===== config.mk =====
export PLATFORM = ihp-sg13g2
export DESIGN_NAME = mem_arbiter
export DESIGN_NICKNAME = d
export VERILOG_FILES = /design/src/rtl/mem_arbiter.sv
export SDC_FILE = /design/constraint.sdc
export NUM_CORES = 2
export LEC_CHECK = 0
export ABC_AREA = 0
export BUFFER_PORTS_ARGS = -buffer_cell sg13g2_buf_2
export CORE_AREA = 18 18 544 547
export DETAILED_ROUTE_END_ITERATION = 10
export DIE_AREA = 0 0 562 565
export HOLD_SLACK_MARGIN = 0.02
export SLEW_MARGIN = 20
export SYNTH_ARGS = -nofsm -noshare
export SYNTH_HDL_FRONTEND = slang
export SYNTH_SLANG_ARGS = --single-unit

===== constraint.sdc =====
create_clock -name clk_i -period 1.2 [get_ports clk_i]
set_input_delay 0.24 -clock clk_i [delete_from_list [all_inputs] [get_ports clk_i]]
set_output_delay 0.24 -clock clk_i [all_outputs]
set_load 0.05 [all_outputs]

===== src/rtl/mem_arbiter.sv =====
// Round-robin arbiter sharing one off-chip line port between icache (p0)
// and dcache (p1); one transaction in flight, single-cycle ack back.
module mem_arbiter #(
    parameter int ADDR_W = 32,
    parameter int DATA_W = 256
) (
    input  logic              clk_i,
    input  logic              rst_i,
    input  logic              p0_enable_i,
    input  logic              p0_write_i,
    input  logic [ADDR_W-1:0] p0_addr_i,
    input  logic [DATA_W-1:0] p0_data_i,
    output logic [DATA_W-1:0] p0_data_o,
    output logic              p0_ack_o,
    input  logic              p1_enable_i,
    input  logic              p1_write_i,
    input  logic [ADDR_W-1:0] p1_addr_i,
    input  logic [DATA_W-1:0] p1_data_i,
    output logic [DATA_W-1:0] p1_data_o,
    output logic              p1_ack_o,
    output logic              mem_enable_o,
    output logic              mem_write_o,
    output logic [ADDR_W-1:0] mem_addr_o,
    output logic [DATA_W-1:0] mem_data_o,
    input  logic [DATA_W-1:0] mem_data_i,
    input  logic              mem_ack_i
);

    typedef enum logic [1:0] {IDLE, BUSY, RESP} state_t;

    state_t state;
    logic   gnt_p1;
    logic   fav_p1;
    logic   pick_p1;

    always_comb begin
        pick_p1 = p1_enable_i & (fav_p1 | ~p0_enable_i);
    end

    // mem_write/addr/data_o are the transaction latches themselves
    always_ff @(posedge clk_i) begin
        if (rst_i) begin
            state        <= IDLE;
            gnt_p1       <= 1'b0;
            fav_p1       <= 1'b1;
            mem_enable_o <= 1'b0;
            mem_write_o  <= 1'b0;
            mem_addr_o   <= '0;
            mem_data_o   <= '0;
            p0_data_o    <= '0;
            p1_data_o    <= '0;
            p0_ack_o     <= 1'b0;
            p1_ack_o     <= 1'b0;
        end else begin
            p0_ack_o <= 1'b0;
            p1_ack_o <= 1'b0;
            unique case (state)
                IDLE: begin
                    if (p0_enable_i | p1_enable_i) begin
                        gnt_p1       <= pick_p1;
                        fav_p1       <= ~pick_p1;
                        mem_write_o  <= pick_p1 ? p1_write_i : p0_write_i;
                        mem_addr_o   <= pick_p1 ? p1_addr_i : p0_addr_i;
                        mem_data_o   <= pick_p1 ? p1_data_i : p0_data_i;
                        mem_enable_o <= 1'b1;
                        state        <= BUSY;
                    end
                end
                BUSY: begin
                    if (mem_ack_i) begin
                        mem_enable_o <= 1'b0;
                        if (gnt_p1) begin
                            p1_data_o <= mem_data_i;
                            p1_ack_o  <= 1'b1;
                        end else begin
                            p0_data_o <= mem_data_i;
                            p0_ack_o  <= 1'b1;
                        end
                        state <= RESP;
                    end
                end
                RESP: begin
                    state <= IDLE;
                end
                default: begin
                    state <= IDLE;
                end
            endcase
        end
    end

endmodule

==> qor.csv <==
stage;metric;value;unit
logic_synthesis;syn_avg_cell_area;20.2;um^2
sta;report.final.slew_viol_count;0;
setup_path;r2r_cells;11;
sta;min_period_over_period;124;%
floorplanning;rows;139;
sta;rsz0062_at_grt;true;
sta;fin_crit;1490;ps
logic_synthesis;ys.flop_type;dfrbpq_1;
floorplanning;ios;1643;
worst_hold_path;hp-start;p1_data_o[56];
detailed_routing;dr.pass1.iters;6;
logic_synthesis;yosysWarnings;1;
detailed_routing;wl_per_cell;45.2;um
run;drv_cap;0;
power_and_ir_drop;powerDensity;629;mW/mm^2
clock_network;h-tree-depth;4;
floorplanning;dieWidth;562;um
global_route;grt.total_usage;12.7;%
placement;dp.cells;6267;
setup_path;crit_type;in -> reg;
logic_synthesis;synth.distinct_cells;24;
floorplanning;coreArea;0.276;mm^2
setup_path;cp.buffers_inverters;8;
setup_path;cpMostUsedCell;buf_16;
placement;place.detailed.hpwl;267;mm
clock_network;cts_tree;done;
outcome;outcome;complete, but fails checks;
finish;syn_to_final_growth;71.1;%
worst_hold_path;hp-class;reg -> reg;
global_route;grt_pass1_wl;430;mm
setup_path;arrival;1770;ps
logic_synthesis;synth_largest_area_cell;dfrbpq_1;
sta;slew_headroom;90.1;%
placement;routabilityCongestion;0.726;
clock_network;clk_path_buf_depth;3;
logic_synthesis;ys_top_cells_by_area;dfrbpq_1 (55%), a21oi_2 (9.7%), nand2_1 (9.2%);
floorplanning;start_util;26.0;%
floorplanning;die_h;565;um
setup_path;cp_slowest_cell;dlygate4sd3_1;
clock_network;clockRootBuffer;buf_16;
logic_synthesis;synthTopCellsByCount;nand2_1 (913), dfrbpq_1 (808), a21oi_2 (479);
sta;final.setup_skew;59.5;ps
setup_path;cp-endpoint;mem_data_o[159];
floorplanning;dieArea;0.318;mm^2
setup_path;cp_num_cells;12;
logic_synthesis;yosysSeqAreaShare;55.2;%
clock_network;clock_sinks;808;
setup_path;cp_max_fo;8;
setup_path;cp-startpoint;p0_enable_i;
detailed_routing;routed_via_density;5.86;
logic_synthesis;synthMostInstantiatedCell;nand2_1;
finish;instances_no_fill;7409;
setup_path;crit_path_max_incr_delay;430;ps
detailed_routing;wl;335;mm
logic_synthesis;syn_inst;3542;
global_route;grt_pass1_vias;41846;
power_and_ir_drop;total_power;77.2;mW
detailed_routing;antenna_left;0;
finish;fillers;15277;
sta;layout_setup_ws;-291;ps
sta;drv_fanout;1;
setup_path;crit_chain;dlygate4sd3_1 > buf_2 > nand2b_1 > and3_2 > buf_8 > buf_16 > buf_1 > buf_16 > buf_16 > buf_16 > a22oi_1 > a21oi_1;
power_and_ir_drop;p_leak;11000;nW
sta;setup_viol;732;
setup_path;worst_setup_path_start_kind;input pin;
global_route;grt_max_degree;17;
setup_path;path_delay_family;buffers and inverters;
setup_path;end_kind;flop;
global_route;globalRoute.totalOverflow;0;
clock_network;clk_latency;410;ps
clock_network;clkTransAtPathRegs;30;ps
clock_network;cts_buffers;119;
detailed_routing;drc;0;
sta;fmax;671;MHz
floorplanning;tapCellCount;0;
outcome;violations;fanout limit, setup timing;
logic_synthesis;synth_top_area_share;55.2;%
logic_synthesis;synth_seq_cells;808;
setup_path;rr_endpoint;mem_data_o[172];
sta;final-hold-violation-count;0;
power_and_ir_drop;ir_drop;0.0314;V
setup_path;reg2reg_from;state[1];
finish;post-route-util;44.4;%
finish;final_nets;8213;
logic_synthesis;synth_area;0.0717;mm^2
detailed_routing;drtIter0Drc;4194;
placement;io_buffer_count;1642;
setup_path;required;1470;ps
sta;worst_pin_slew;248;ps
setup_path;rrSetupSlack;-220;ps
finish;drive_above_1_share;47.5;%
placement;dpl_worst_slack;-552;ps
global_route;grt_antenna_before_repair;36;
detailed_routing;num_vias;43392;
[per-layer routing]
layer   wire [um]  global-route usage [%]  up-vias  share of wire, %
Metal1          -                       -    19605                 -
Metal2     159000                    29.6    20916                47
Metal3     142000                    19.9     2753                42
Metal4      32900                    2.21      118               9.8
Metal5       1480                  0.0789        -              0.44
[worst register-to-register path, stage delays in order, from the launching register on]
cell and delay [ps]:
dfrbpq_1 170, buf_1 80, nor2_2 80, buf_1 80, o21ai_1 80, buf_8 130
buf_1 120, buf_16 100, buf_16 80, buf_8 70, a22oi_1 150, a21oi_1 130
[layout by cell type, fill, tap and decap left out]
cell type	netlist	routed
dlygate4sd3_1	0	839
dfrbpq_1	808	775
dfrbpq_2	0	33
nand2b_1	2	2
o21ai_1	1	1
a21oi_1	325	303
and3_2	1	2
buf_2	16	1704
nand2_1	913	640
a22oi_1	289	289
tiehi	1	808
inv_2	0	1
a21oi_2	479	501
buf_16	104	348
antennanp	0	24
or2_1	2	1
a221oi_1	1	1
nor2_2	3	4
buf_1	81	212
nor2_1	4	3
nand2_2	401	674
nor2b_1	1	1
nand2b_2	1	1
buf_4	7	44
or2_2	0	1
inv_1	3	4
buf_8	97	192
nand3b_1	1	1
[state kept, by name, indices dropped and copies added, names as in the netlist]
register	cells
p1_data_o	256
fav_p1	1
p0_data_o	256
mem_data_o	256
gnt_p1	1
mem_enable_o	1
mem_write_o	1
state	2
p1_ack_o	1
p0_ack_o	1
mem_addr_o	32
[stage by stage]
stage	area [um^2]	hold slack [ps]	setup TNS [ps]
floorplan	77500	304	0
global placement	93400	284	-86630
detailed placement	93500	286	-105390
CTS	118000	20.1	-42100
global route	123000	69.4	-218990
finish	123000	292	-51570
[logic make-up after synthesis]
| kind of cell | synth area share, % |
|---|---|
| simple gates | 15.6 |
| other cells | 0.0101 |
| flops | 55.2 |
| buf+inv | 11.0 |
| compound gates | 18.2 |
[power by group]
part | internal, mW | switching [mW] | total (mW)
sequential | 38.2 | 0.737 | 39.0
clock | 15.7 | 8.87 | 24.6
combinational | 6.31 | 7.31 | 13.6
[final cells by class]
class                           count  area, um^2  share of cell area, %
Timing Repair Buffer             3209       45800                   37.3
Sequential cell                   808       39600                   32.3
Multi-Input combinational cell   2425       25300                   20.7
Clock buffer                      130        5900                   4.81
Tie cell                          808        5860                   4.78
Antenna cell                       24         131                  0.107
Inverter                            3        18.1                 0.0148
Clock inverter                      2        10.9                0.00888
[worst min path at each step]
stage / slack (ps) / cells past startpoint / endpoint
after floorplan: 300 / 2 / gnt_p1
after global placement: 280 / 2 / p0_data_o[34]
after detailed placement: 290 / 2 / p0_data_o[11]
after CTS: 20 / 3 / mem_data_o[210]
after global routing: 70 / 4 / mem_data_o[10]
final: 290 / 2 / p1_data_o[56]
[what timing repair did]
item	in CTS	in global routing
setup buffers	73	89
hold buffers	745	94
resized for setup	550	349
pin swaps	395	138
endpoints found under the setup margin	693	1495
hold endpoints to repair	786	96
Power figures use the tool's default switching activity.
